$ cat config.mk
export PLATFORM = asap7
export DESIGN_NAME = transmit
export DESIGN_NICKNAME = d
export VERILOG_FILES = /design/src/rtl/transmit.sv
export SDC_FILE = /design/constraint.sdc
export NUM_CORES = 1
export LEC_CHECK = 0
export BUFFER_PORTS_ARGS = -buffer_cell BUFx2_ASAP7_75t_R
export CAP_MARGIN = 15
export CORE_MARGIN = 0.75
export CORE_UTILIZATION = 55
export CORNER = BC
export DETAILED_ROUTE_END_ITERATION = 10
export GPL_TIMING_DRIVEN = 1
export HOLD_SLACK_MARGIN = 10.0
export PLACE_DENSITY = 0.79
export RECOVER_POWER = 100
export SKIP_LAST_GASP = 1
export SLEW_MARGIN = 20
export SYNTH_ARGS = -nofsm -noshare
export SYNTH_HDL_FRONTEND = slang
export SYNTH_SLANG_ARGS = --single-unit
$ cat constraint.sdc
# times in ps, capacitances in fF
create_clock -name i_clk -period 210 [get_ports i_clk]
set_input_delay 10.5 -clock i_clk [delete_from_list [all_inputs] [get_ports i_clk]]
set_output_delay 10.5 -clock i_clk [all_outputs]
set_load 0.5 [all_outputs]
$ cat src/rtl/transmit.sv
// transmit: buffered UART transmitter.
//   Bytes enter a 2^L-entry FIFO over a valid/ready handshake and are sent on
//   o_txd as start bit, 8 data bits LSB first, optional even parity, stop bit.
// Parameters:
//   D      - clock cycles per serial bit (>= 2)
//   L      - log2 of FIFO depth (>= 1)
//   PARITY - 0: 8N1 frames, 1: even-parity bit after the data bits
// Ports:
//   i_clk   - rising-edge clock
//   i_rst   - asynchronous active-low reset
//   i_data  - byte to send, taken when i_valid && o_ready
//   i_valid - i_data valid this cycle
//   o_ready - FIFO not full (from the registered count only)
//   o_txd   - registered serial line, idles high
//   o_busy  - registered, high whenever a frame is in progress
//   o_count - registered FIFO occupancy, 0..2^L
module transmit #(
  parameter int D      = 5,
  parameter int L      = 2,
  parameter int PARITY = 0
) (
  input  logic       i_clk,
  input  logic       i_rst,
  input  logic [7:0] i_data,
  input  logic       i_valid,
  output logic       o_ready,
  output logic       o_txd,
  output logic       o_busy,
  output logic [L:0] o_count
);

  localparam int            TW     = (D > 1) ? $clog2(D) : 1;
  localparam int            DEPTH  = 1 << L;
  localparam logic [TW-1:0] T_LAST = TW'(D - 1);
  localparam logic [L:0]    FULL   = (L + 1)'(DEPTH);

  typedef enum logic [2:0] {
    S_IDLE,
    S_START,
    S_DATA,
    S_PAR,
    S_STOP
  } state_t;

  state_t        state_q, state_d;
  logic [TW-1:0] timer_q, timer_d;
  logic [2:0]    bit_q, bit_d;
  logic [7:0]    byte_q, byte_d;
  logic          txd_d;
  logic          load;
  logic          push;
  logic          last;

  logic [7:0]    mem [DEPTH];
  logic [L-1:0]  wr_ptr, rd_ptr;

  // ---------------- FIFO ----------------
  assign o_ready = (o_count != FULL);
  assign push    = i_valid && o_ready;

  always_ff @(posedge i_clk) begin
    if (push) mem[wr_ptr] <= i_data;
  end

  always_ff @(posedge i_clk or negedge i_rst) begin
    if (!i_rst) begin
      wr_ptr  <= '0;
      rd_ptr  <= '0;
      o_count <= '0;
    end else begin
      if (push) wr_ptr <= wr_ptr + 1'b1;
      if (load) rd_ptr <= rd_ptr + 1'b1;
      case ({push, load})
        2'b10:   o_count <= o_count + 1'b1;
        2'b01:   o_count <= o_count - 1'b1;
        default: o_count <= o_count;
      endcase
    end
  end

  // ---------------- FSM: state register ----------------
  always_ff @(posedge i_clk or negedge i_rst) begin
    if (!i_rst) begin
      state_q <= S_IDLE;
      timer_q <= '0;
      bit_q   <= '0;
      byte_q  <= '0;
      o_txd   <= 1'b1;
      o_busy  <= 1'b0;
    end else begin
      state_q <= state_d;
      timer_q <= timer_d;
      bit_q   <= bit_d;
      byte_q  <= byte_d;
      o_txd   <= txd_d;
      o_busy  <= (state_d != S_IDLE);
    end
  end

  // ---------------- FSM: next state ----------------
  assign last = (timer_q == T_LAST);

  always_comb begin
    state_d = state_q;
    bit_d   = bit_q;
    load    = 1'b0;
    case (state_q)
      S_IDLE: begin
        if (o_count != '0) begin
          load    = 1'b1;
          state_d = S_START;
        end
      end
      S_START: begin
        if (last) begin
          state_d = S_DATA;
          bit_d   = '0;
        end
      end
      S_DATA: begin
        if (last) begin
          if (bit_q == 3'd7) state_d = (PARITY != 0) ? S_PAR : S_STOP;
          else               bit_d   = bit_q + 3'd1;
        end
      end
      S_PAR: begin
        if (last) state_d = S_STOP;
      end
      S_STOP: begin
        // A queued byte starts its start bit straight after the stop bit.
        if (last) begin
          if (o_count != '0) begin
            load    = 1'b1;
            state_d = S_START;
          end else begin
            state_d = S_IDLE;
          end
        end
      end
      default: state_d = S_IDLE;
    endcase

    if (state_q == S_IDLE || last) timer_d = '0;
    else                           timer_d = timer_q + 1'b1;

    byte_d = load ? mem[rd_ptr] : byte_q;
  end

  // ---------------- FSM: outputs ----------------
  // Line level is decoded from the upcoming state so o_txd can be registered
  // without a cycle of extra latency.
  always_comb begin
    txd_d = 1'b1;
    case (state_d)
      S_IDLE:  txd_d = 1'b1;
      S_START: txd_d = 1'b0;
      S_DATA:  txd_d = byte_d[bit_d];
      S_PAR:   txd_d = ^byte_d;
      S_STOP:  txd_d = 1'b1;
      default: txd_d = 1'b1;
    endcase
  end

endmodule

## Yosys cells after proc, flatten, opt, wreduce, memory -nomap -nowiden

Memory sizes are Yosys's and may differ from the RTL's.
Cells that the tools add are included.

| storage, ports and cells | value |
|---|---|
| register bits after elaboration | 26 |
| memories | 1 |
| bits in read-only memories | 0 |
| RAM bits | 32 |
| word-level logic and storage cells | 59 |
| bits in latches | 0 |
| bits of input ports | 11 |
| output and inout bits | 6 |

Memories:

| name | words | width | rd ports | clocked after memory_dff | wr ports | line | RTL |
|---|---|---|---|---|---|---|---|
| mem | 4 | 8 | 1 | 0 | 1 | 54 | `logic [7:0] mem [DEPTH];` |

| cells by class | value |
|---|---|
| add/sub/neg operators | 6 |
| equality and inequality tests | 12 |
| multipliers | 0 |
| magnitude comparators | 1 |
| bitwise gates (word level) | 0 |
| reduce and logical (&&, ||, !) cells | 7 |
| multiplexer cells | 23 |
| shifts and indexed selects | 0 |
| div/mod/pow operators | 0 |

Operator list:

| cell | number |
|---|---|
| 2-to-1 mux 3 bit | 10 |
| case mux 3 bit (5 select lines) | 1 |
| equality test 3 x 2 -> 1 bit (second input constant) | 4 |
| case mux 3 bit (2 select lines) | 2 |
| adder 3 x 1 -> 3 bit (second input constant) | 3 |
| equality test 3 bit (second input constant) | 3 |
| 2-to-1 mux 8 bit | 1 |
| parity 8 bit | 1 |
| equality test 3 x 1 -> 1 bit (second input constant) | 2 |
| 2-to-1 mux 1 bit | 6 |
| nonzero test 3 bit | 2 |
| adder 2 x 1 -> 2 bit (second input constant) | 2 |
| < comparator 3 x 4 -> 1 bit (second input constant) | 1 |
| binary-select mux 1 bit (select 3 bit) | 1 |
| zero test 3 bit | 1 |
| != test 3 bit (second input constant) | 1 |
| case mux 1 bit (3 select lines) | 1 |
| subtractor 3 x 1 -> 3 bit (second input constant) | 1 |
| equality test 2 x 1 -> 1 bit (second input constant) | 1 |
| equality test 2 bit (second input constant) | 1 |
| case mux 1 bit (2 select lines) | 1 |
| nonzero test 2 bit | 1 |
| logical AND 1 bit | 1 |
| logical OR 1 bit | 1 |

## Logic depth before layout (Yosys ltp)

Gate-level depths: netlist of run 1.

| logic depth | value |
|---|---|
| depth in word-level cells | 8 |
| mapped depth | 11 |

## Least setup slack after synthesis of run 1

OpenSTA, ideal clock, no wires.

| timing | value |
|---|---|
| kind | reg-to-reg |
| start point | reg rd_ptr[1] |
| end point | reg o_txd |
| slack | -34.5 ps |
| path buffers | 1 |
| cell stages (with the launch flop) | 10 |
| arrival | 229.6 ps |
| period minus slack after synthesis | 244.5 ps |
| cell sequence | DFFASRHQNx1 -> INVx1 -> OA211x2 -> AO21x1 -> OA21x2 -> BUFx6f -> XNOR2x2 -> XNOR2x1 -> XNOR2x1 -> AO221x2 |

| on the way | value |
|---|---|
| cells in the longest elaborated chain, start to end | 5 |
| elaborated cells between the ends (all ways) | 6 |

RTL lines:

| element | line | RTL |
|---|---|---|
| start: declaration | 55 | `logic [L-1:0] wr_ptr, rd_ptr;` |
| start signal: assignment | 72 | `if (load) rd_ptr <= rd_ptr + 1'b1;` |
| memory read (4 x 8 bit) * | - |  |
| 2-to-1 mux 8 bit * | 146 | `byte_d = load ? mem[rd_ptr] : byte_q;` |
| net byte_d[3] | 48 | `logic [7:0] byte_q, byte_d;` |
| binary-select mux 1 bit (select 3 bit) | 157 | `S_DATA: txd_d = byte_d[bit_d];` |
| 2-to-1 mux 1 bit (implied by the code) | 157 |  |
| case mux 1 bit (3 select lines) * | 154 | `case (state_d)` |
| net txd_d | 49 | `logic txd_d;` |
| end signal: assignment | 95 | `o_txd <= txd_d;` |
| end: declaration | 27 | `output logic o_txd,` |

The timed path passes the listed nets; every way through them passes the cells marked *. The select of a mux whose other input is x is not followed.
A chain may end at the register's enable or synchronous reset.

## Worst setup path in the final report of run 1

| timing | value |
|---|---|
| start point | reg rd_ptr[0] |
| end point | reg o_txd |

| on the way | value |
|---|---|
| cells in the longest elaborated chain, start to end | 5 |
| elaborated cells between the ends (all ways) | 6 |

RTL lines:

| element | line |
|---|---|
| memory read (4 x 8 bit) * | - |
| 2-to-1 mux 8 bit * | 146 |
| binary-select mux 1 bit (select 3 bit) | 157 |
| 2-to-1 mux 1 bit (implied by the code) | 157 |
| case mux 1 bit (3 select lines) * | 154 |
| net txd_d | 49 |

Marks and branches as above.

==> results.md, run 1 <==
- Worst setup EP type: flip-flop
- Commonest cells after routing, fill and taps aside: BUFx2, INVx1, AO21x1
- Final worst path period share: 117.6%
- Leak: 0.03381 uW
- WS Path Type: reg2reg
- Die ar.: about 110 um2
- Vias in the first global route: between 3000 and 4000
- # setup viols final: 15
- Final hold vios: 0
- Post-route cell area: 54.00 um2
- Post-Place Cells: about 450
- Nets: about 450
- H-tree depth: 3
- Vias/cell: just over 6
- Tot GR Track Use: roughly 8.9%
- Starting Density: between 50% and 60%
- Rows: 32
- YS warnings: 1
- Clock skew: 4.027 ps
- Final Worst Setup Slack: -36.94 ps
- HP Class: in2reg
- Least-Margin Pin Slew: between 90 and 100 ps
- Core box area: approximately 77 um2
- F_max: slightly above 4000 MHz
- WL/cell: 1.447 um
- CP Data Required Time: 241 ps
- Fillcell total: 390
- Clk buf depth: 2
- Buffers added on ports: 16
- Layout area overhead: 24.17%
- TritonRoute pass-1 iters: 4
- Max-Cap Viols: 0
- DP HPWL: 501.1 um
- Via count: just over 3000
- Root buffer cell: BUFx2
- Routability Congestion: roughly 0.55
- Worst-path clk slew: about 24 ps
- Max VDD drop: between 0.006 and 0.007 V
- Worst-path fanout max: 28
- Status: complete, but fails checks
- Max Slew Vio Count: 0
- Placed instance area: 49.53 um2
- TritonCTS clock tree: built
- Startpoint types: flip-flop
- Final WL: ~740 um
- Layout cell share with drive strength beyond 1: a little under two fifths
- Post-synth cell types: 33
- Crit path DAT: between 200 and 300 ps
- Largest net degree at the start of global routing: 29
- Final Non-Filler Cells: 512
- Gate count after technology mapping: approximately 330
- Failing checks: setup timing
- CTS sink count: 58
- N_diodes: 0
- PD cells: slightly below 30000 mW/mm2
- Final min period: approximately 250 ps
- DR iter-0 viols: 58
- Synth Cell Area: 43.49 um2
- RSZ-0062 raised after global routing: true
- Commonest non-fill, non-tap cell in the layout: BUFx2
- Slew headroom: between 70 and 80%
- Vert. Die Dim: between 10 and 15 um
- TritonCTS Buffers: 9
- Residual DRC: 0
- Sequential fraction of the synthesis area: 44.12%
- First-pass GRT wire length: approximately 1300 um
- Yosys reg bits: just under 60
- IO Pins: 17
- Clock latency on the worst-skew pair: around 45 ps
- DRT antenna net count: 0
- GRT overflow: 0
- Mapped Avg Cell Area: approximately 0.13 um2
- Die Span X: 10.39 um
-- cell usage after synthesis (all sizes together) --
| cell type | instances | area share [%] |
|---|---|---|
| INV | 49 | 5.0 |
| AO21 | 42 | 8.4 |
| NOR2 | 40 | 8.0 |
| DFFHQN | 32 | 21 |
| DFFASRHQN | 26 | 23 |
| NAND2 | 21 | 4.2 |
| BUF | 19 | 4.9 |
| OA211 | 16 | 4.3 |
| OA21 | 16 | 3.8 |
| AND3 | 13 | 2.6 |
| XNOR2 | 12 | 4.6 |
| OR3 | 8 | 1.7 |
| OAI21 | 6 | 1.6 |
| OR4 | 5 | 1.2 |
| OR2 | 4 | 0.80 |
| AND2 | 3 | 0.60 |
| AND4 | 3 | 0.70 |
| AOI211 | 2 | 0.80 |
| AOI21 | 2 | 0.54 |
| XOR2 | 2 | 0.77 |
| AO221 | 1 | 0.37 |
| AOI22 | 1 | 0.34 |
| OAI22 | 1 | 0.34 |
| OR5 | 1 | 0.27 |
| TIEHI | 1 | 0.10 |
-- worst max-delay path, stage by stage, from the launching register on --
cell and delay, ps:
DFFASRHQNx1 45, BUFx10 22, BUFx6f 19, NAND2x1 5, OA211x2 26, NOR2x1 9
AO21x1 18, XNOR2x2 23, XNOR2x1 17, XNOR2x1 18, AO221x2 21
-- metrics by stage --
step | total power (uW) | utilization, % | worst slack (ps) | hold WS, ps | setup TNS (ps)
detailed placement | 1287 | 64.73 | -31.94 | 26.36 | -31.94
CTS | 1594 | 70.29 | -31.78 | 14.34 | -31.78
global route | 1653 | 70.58 | -42.38 | 15.56 | -243.1
floorplan | 1185 | - | -29.36 | -15.29 | -29.36
finish | 1603 | 70.58 | -36.94 | 16.65 | -102.4
global placement | 1277 | 64.73 | -27.53 | 25.43 | -27.53
-- report_power, final --
| group | switching, uW | leakage [uW] | internal [uW] | total (uW) |
|---|---|---|---|---|
| combinational | 254 | 0.0247 | 344 | 598 |
| clock | 153 | 0.000908 | 118 | 271 |
| sequential | 105 | 0.00816 | 630 | 734 |
| total | 512 | 0.0338 | 1090 | 1600 |
-- layer usage --
metal | up-vias | global-route usage [%] | share of wire (%) | wire (um)
M7 | - | 0 | 0 | 0
M6 | 0 | 0 | 0 | 0
M5 | 0 | 2.968 | 2.3 | 17
M4 | 19 | 2.108 | 6.7 | 50
M3 | 137 | 18.96 | 52 | 387
M2 | 1671 | 19.24 | 38 | 285
M1 | 1261 | - | - | -
-- cells by family (layout without fill, tap and decap cells) --
kind of cell | after synthesis | in the layout | synth area share (%)
flops | 58 | 58 | 44.12
xor+xnor | 14 | 14 | 5.330
buf+inv | 68 | 165 | 9.856
compound gates | 87 | 87 | 20.48
other cells | 1 | 26 | 0.1006
simple gates | 98 | 98 | 20.11
-- worst paths after layout --
| check | start | end | slack [ps] | cells past startpoint |
|---|---|---|---|---|
| max | rd_ptr[0] | o_txd | -37 | 10 |
| min | i_data[3] | mem[3][3] | 17 | 5 |
| max reg2reg | rd_ptr[0] | o_txd | -37 | 10 |
| min reg2reg | mem[1][5] | mem[1][5] | 47 | 2 |
| max in group asynchronous | i_rst | o_txd | 140 | 5 |
| min in group asynchronous | i_rst | wr_ptr[1] | 21 | 5 |
-- what timing repair did --
| item | in CTS | in global routing |
|---|---|---|
| resized for setup | 1 | 4 |
| endpoints found under the hold margin | 62 | 1 |
| hold buffers | 38 | 1 |
| pin swaps | 0 | 3 |
| setup buffers | 1 | 5 |
| setup endpoints to repair | 2 | 7 |
-- flip-flops by register name, summed over array words and instances (netlist names) --
signal / flops
byte_q: 8
timer_q: 3
state_q: 3
wr_ptr: 2
o_txd: 1
mem: 32
o_busy: 1
o_count: 3
rd_ptr: 2
bit_q: 3
-- layout make-up --
class	instances	area (um2)	share of cell area, %
tie	26	1.137	2.106
inverter	49	2.202	4.077
clock inverter	3	0.1895	0.3510
sequential	58	19.19	35.53
timing repair buffer	100	8.252	15.28
tap	64	1.866	3.456
clock buffer	13	1.152	2.133
multi-input combinational	199	20.02	37.07
Power figures use the tool's default switching activity.
==> run 2: changes to the inputs <==
--- a/config.mk
+++ b/config.mk
@@ -8,12 +8,12 @@
 export BUFFER_PORTS_ARGS = -buffer_cell BUFx2_ASAP7_75t_R
 export CAP_MARGIN = 15
 export CORE_MARGIN = 0.75
-export CORE_UTILIZATION = 55
+export CORE_UTILIZATION = 25
 export CORNER = BC
 export DETAILED_ROUTE_END_ITERATION = 10
 export GPL_TIMING_DRIVEN = 1
 export HOLD_SLACK_MARGIN = 10.0
-export PLACE_DENSITY = 0.79
+export PLACE_DENSITY = 0.44
 export RECOVER_POWER = 100
 export SKIP_LAST_GASP = 1
 export SLEW_MARGIN = 20
==> run 2 against run 1 <==
  * Largest power group unchanged
  * Clock skew down 0.95 ps
  * Critical endpoint unchanged
  * Non-clock buffer count shrank 3
  * Critical path depth shrank 1
  * Largest cell class unchanged
  * Sequential cell count did not move
  * The flow still finishes with violations (setup timing)
  * Core utilization shrank 38 points
  * Global-route usage fell by 4.2 points
  * Power increased by 12%
==> results.md, run 2 (synthesized netlist as in run 1, its figures left out) <==
- Core box area: 170.8 um2 (+120%)
- Commonest cells after routing, fill and taps aside: BUFx2, INVx1, AO21x1
- RSZ-0062 raised after global routing: true
- Worst-path fanout max: 31 (+11%)
- H-tree depth: 3 (unchanged)
- Rows: 48 (+50%)
- DR iter-0 viols: 51 (-12%)
- Nets: 451 (-0.66%)
- Post-Place Cells: 483 (+7.1%)
- Max reg flops: 32 (unchanged)
- Die ar.: 215.8 um2 (+100%)
- Least-Margin Pin Slew: 91.72 ps (+1.622 ps)
- Register area: 19.19 um2 (unchanged)
- Vias in the first global route: 2849 (-5.1%)
- Crit path DAT: 273 ps (-5 ps)
- Final WL: 785 um (+5.9%)
- Clock latency on the worst-skew pair: 46 ps (+2 ps)
- Final Worst Setup Slack: -30.16 ps (+6.779 ps)
- PD cells: 31970 mW/mm2 (+7.7%)
- Final min period: 240.2 ps (-6.779 ps)
- HP Class: in2reg
- Buffers added on ports: 16 (unchanged)
- M4 routed WL: 34 um (-32%)
- Max Slew Vio Count: 0 (unchanged)
- Worst-path clk slew: 17 ps (-7 ps)
- WL M2: 367 um (+29%)
- Starting Density: 25.47% (-31 points)
- TritonRoute pass-1 iters: 3 (-1)
- # setup viols final: 3 (-12)
- Worst setup EP type: flip-flop
- Tot GR Track Use: 4.766% (-4.2 points)
- Final Non-Filler Cells: 541 (+5.7%)
- Failing checks: setup timing
- Multi-input gate area: 20.21 um2 (+0.95%)
- Leak: 0.03521 uW (+4.1%)
- DP HPWL: 545.9 um (+8.9%)
- Max-Cap Viols: 0 (unchanged)
- CP Data Required Time: 243 ps (+2 ps)
- N_diodes: 0 (unchanged)
- Residual DRC: 0 (unchanged)
- WHS: 14.89 ps (-1.760 ps)
- Fillcell total: 835 (+110%)
- Largest net degree at the start of global routing: 32 (+10%)
- Status: complete, but fails checks
- Routability Congestion: 0.5168 (-6.3%)
- WS Path Type: reg2reg
- CTS sink count: 58 (unchanged)
- GRT overflow: 0 (unchanged)
- TritonCTS Buffers: 9 (unchanged)
- IO Pins: 17 (unchanged)
- Regs by FF count: mem (32), byte_q (8)
- DR WL M3: 362 um (-6.5%)
- Clock skew: 3.074 ps (-0.9533 ps)
- Vert. Die Dim: 14.69 um (+41%)
- Via count: 2965 (-4.0%)
- Uppermost layer routed: M5
- Final setup TNS: -30.99 ps (+71.43 ps)
- Layout area overhead: 28.76%
- Commonest non-fill, non-tap cell in the layout: BUFx2
- Most flop-heavy register: mem
- TritonCTS clock tree: built
- Final worst path period share: 114.4% (-3.2 points)
- Die Span X: 14.69 um (+41%)
- DRT antenna net count: 0 (unchanged)
- Root buffer cell: BUFx4
- Clk buf depth: 2 (unchanged)
- Slew headroom: 71.34% (-0.51 points)
- Max VDD drop: 0.006358 V (+1.1%)
- F_max: 4164 MHz (+2.8%)
- Vias/cell: 5.481 (-9.1%)
- Startpoint types: flip-flop
- WL/cell: 1.451 um (+0.26%)
- Layout cell share with drive strength beyond 1: 37.98% (about the same)
- First-pass GRT wire length: 1285 um (+1.3%)
- Final hold vios: 0 (unchanged)
run 2: stage by stage:
step                util [%]  power (uW)  worst slack, ps  instance area (um2)
floorplan                  -        1185           -29.36                44.63
global placement       29.48        1298           -25.59                50.34
detailed placement     29.48        1299           -29.02                50.34
CTS                    32.47        1779           -30.79                55.45
global route           32.80        1853           -38.30                56.00
finish                 32.80        1790           -30.16                56.00
run 2: final timing paths:
path	startpoint	to	slack, ps	cells past startpoint
setup reg to reg	rd_ptr[0]	o_txd	-30	9
hold reg to reg	mem[1][5]	mem[1][5]	47	2
min in group asynchronous	i_rst	timer_q[0]	18	5
hold / removal	i_valid	o_count[2]	15	5
setup / recovery	rd_ptr[0]	o_txd	-30	9
max in group asynchronous	i_rst	o_txd	143	5
run 2: final cells by class:
class,count,area share [%]
multi-input cells,199,36.08
flip-flops and latches,58,34.26
repair buffers,97,14.71
well taps,96,4.999
inverters,49,3.905
clock buffers,14,3.749
tie cells,26,2.031
clock inverters,2,0.2603
run 2: metal layers:
metal / global-route usage [%] / vias up
M6: 0 / 0
M2: 11.22 / 1621
M5: 2.087 / 0
M7: 0 / -
M4: 1.438 / 19
M3: 8.717 / 70
M1: - / 1255
run 2: timing repair:
item,CTS,global route
setup buffers,1,3
hold buffers,38,0
resized for setup,0,5
hold endpoints to repair,63,0
setup endpoints to repair,1,8
cloned,0,1
pin swaps,3,3
run 2: power breakdown:
group	internal [uW]	total, uW	switching [uW]	leakage, uW
combinational	369	623	254	0.0251
sequential	632	739	106	0.00816
clock	262	429	167	0.00191
run 2: critical path: stages, from the launching register on:
cell	delay, ps
DFFASRHQNx1	43
BUFx6f	24
NAND2x1	8
OA211x2	26
OR4x1	29
OAI21x1	9
XNOR2x2	25
XNOR2x1	17
XNOR2x1	17
AO221x2	21
==> run 3: changes to the inputs <==
--- a/config.mk
+++ b/config.mk
@@ -15,6 +15,7 @@
 export HOLD_SLACK_MARGIN = 10.0
 export PLACE_DENSITY = 0.44
 export RECOVER_POWER = 100
+export SKIP_CTS_REPAIR_TIMING = 1
 export SKIP_LAST_GASP = 1
 export SLEW_MARGIN = 20
 export SYNTH_ARGS = -nofsm -noshare
==> run 3 against run 2 <==
  * The run still ends with setup timing unresolved
  * Core utilization decreased by 0.72 points
  * Worst hold slack got worse by 7.8 ps
  * Clock skew increased by 0.19 ps
  * Clock power about the same
  * Clock-buffer cell count unchanged
  * Maximum frequency decreased by 0.44%
  * Register-to-register slack about the same
  * Die area unchanged
  * Global-route usage decreased by 0.10 points
  * Largest power group unchanged
  * Highest routed layer unchanged
==> results.md, run 3 (synthesized netlist as in run 1, its figures left out) <==
- Status: complete, but fails checks
- TritonCTS Buffers: 9 (unchanged)
- Die ar.: 215.8 um2 (unchanged)
- Final min period: 241.2 ps (+1.055 ps)
- Layout area overhead: 25.95%
- CTS sink count: 58 (unchanged)
- Vias in the first global route: 2686 (-5.7%)
- DRT antenna net count: 0 (unchanged)
- Max Slew Vio Count: 0 (unchanged)
- DR iter-0 viols: 42 (-18%)
- Final WL: 758 um (-3.4%)
- Worst-path clk slew: 17 ps (about the same)
- Multi-input gate area: 19.97 um2 (-1.2%)
- Register area: 19.19 um2 (unchanged)
- Tot GR Track Use: 4.663% (-0.10 points)
- Worst-path fanout max: 7 (-77%)
- Placed instance area: 50.34 um2 (unchanged)
- Final hold vios: 0 (unchanged)
- Vert. Die Dim: 14.69 um (unchanged)
- Final worst path period share: 114.9% (+0.50 points)
- Nets: 440 (-2.4%)
- Die Span X: 14.69 um (unchanged)
- Starting Density: 25.47% (unchanged)
- Buffers added on ports: 16 (unchanged)
- GRT overflow: 0 (unchanged)
- WS Path Type: reg2reg
- Final setup TNS: -31.22 ps (-0.2279 ps)
- Residual DRC: 0 (unchanged)
- Setup WS pre-CTS: -29.02 ps (unchanged)
- Routability Congestion: 0.5168 (unchanged)
- IO Pins: 17 (unchanged)
- Commonest cells after routing, fill and taps aside: BUFx2, INVx1, AO21x1
- Crit path DAT: 274 ps (about the same)
- Root buffer cell: BUFx4
- Vias/cell: 5.534 (+0.97%)
- TritonRoute pass-1 iters: 4 (+1)
- Rows: 48 (unchanged)
- Clock latency on the worst-skew pair: 47 ps (about the same)
- Max reg flops: 32 (unchanged)
- Max-Cap Viols: 0 (unchanged)
- HP Class: in2async
- Layout cell share with drive strength beyond 1: 35.94% (-2.0 points)
- Worst setup EP type: flip-flop
- Largest net degree at the start of global routing: 32 (unchanged)
- First-pass GRT wire length: 1246 um (-3.0%)
- F_max: 4146 MHz (-0.44%)
- Regs by FF count: mem (32), byte_q (8)
- Via count: 2933 (-1.1%)
- H-tree depth: 3 (unchanged)
- Slew headroom: 71.96% (+0.62 points)
- TritonCTS clock tree: built
- Final Worst Setup Slack: -31.22 ps (-1.055 ps)
- Clk buf depth: 2 (unchanged)
- Post-route cell area: 54.78 um2 (-2.2%)
- Max VDD drop: 0.006087 V (-4.3%)
- WL/cell: 1.430 um (-1.4%)
- Startpoint types: flip-flop
- Clock skew: 3.268 ps (+0.1945 ps)
- Core box area: 170.8 um2 (unchanged)
- PD cells: 31600 mW/mm2 (-1.1%)
- DP HPWL: 545.9 um (unchanged)
- # setup viols final: 1 (-2)
- Leak: 0.03418 uW (-2.9%)
- Most flop-heavy register: mem
- RSZ-0062 raised after global routing: true
- Failing checks: setup timing
- Fillcell total: 823 (-1.4%)
- CP Data Required Time: 243 ps (about the same)
- Least-Margin Pin Slew: 89.74 ps (-1.978 ps)
- Commonest non-fill, non-tap cell in the layout: BUFx2
- N_diodes: 0 (unchanged)
## run 3: layer usage
metal	vias to the layer above	wire, um	GRT usage (%)
M1	1233	-	-
M2	1617	359	11.15
M3	64	344	8.285
M4	19	32	1.420
M5	0	21	2.165
M6	0	0	0
M7	-	0	0
## run 3: power breakdown
| part | switching (uW) | internal [uW] |
|---|---|---|
| sequential | 103 | 632 |
| clock | 167 | 262 |
| combinational | 240 | 328 |
## run 3: layout make-up
| cell class | instances | area share, % |
|---|---|---|
| Multi-Input combinational cell | 199 | 36.47 |
| Sequential cell | 58 | 35.03 |
| Timing Repair Buffer | 86 | 13.23 |
| Tap cell | 96 | 5.110 |
| Inverter | 49 | 3.993 |
| Clock buffer | 14 | 3.833 |
| Tie cell | 26 | 2.076 |
| Clock inverter | 2 | 0.2662 |
## run 3: worst max-delay path, cell delays in order, from the launching register on
cell and delay [ps]:
DFFASRHQNx1 44, AND3x1 16, OR3x2 29, BUFx6f 17, OR4x1 28, OAI21x1 10
XNOR2x2 26, XNOR2x1 18, XNOR2x1 17, AO221x2 21
## run 3: final timing paths
check,from,endpoint,slack [ps],cells past startpoint
min reg2reg,mem[1][5],mem[1][5],47,2
min in group i_clk,i_valid,o_count[2],14,5
max,o_count[2],o_txd,-31,9
max in group asynchronous,i_rst,o_txd,156,4
max reg2reg,o_count[2],o_txd,-31,9
min,i_rst,timer_q[1],7,4
## run 3: per-stage QoR
stage	util [%]	hold WS (ps)	power, uW	cells
finish	32.08	7.106	1731	530
global route	32.08	10.23	1793	530
CTS	30.80	-25.39	1726	499
detailed placement	29.48	26.27	1299	483
global placement	29.48	27.16	1298	483
floorplan	-	-15.29	1185	351
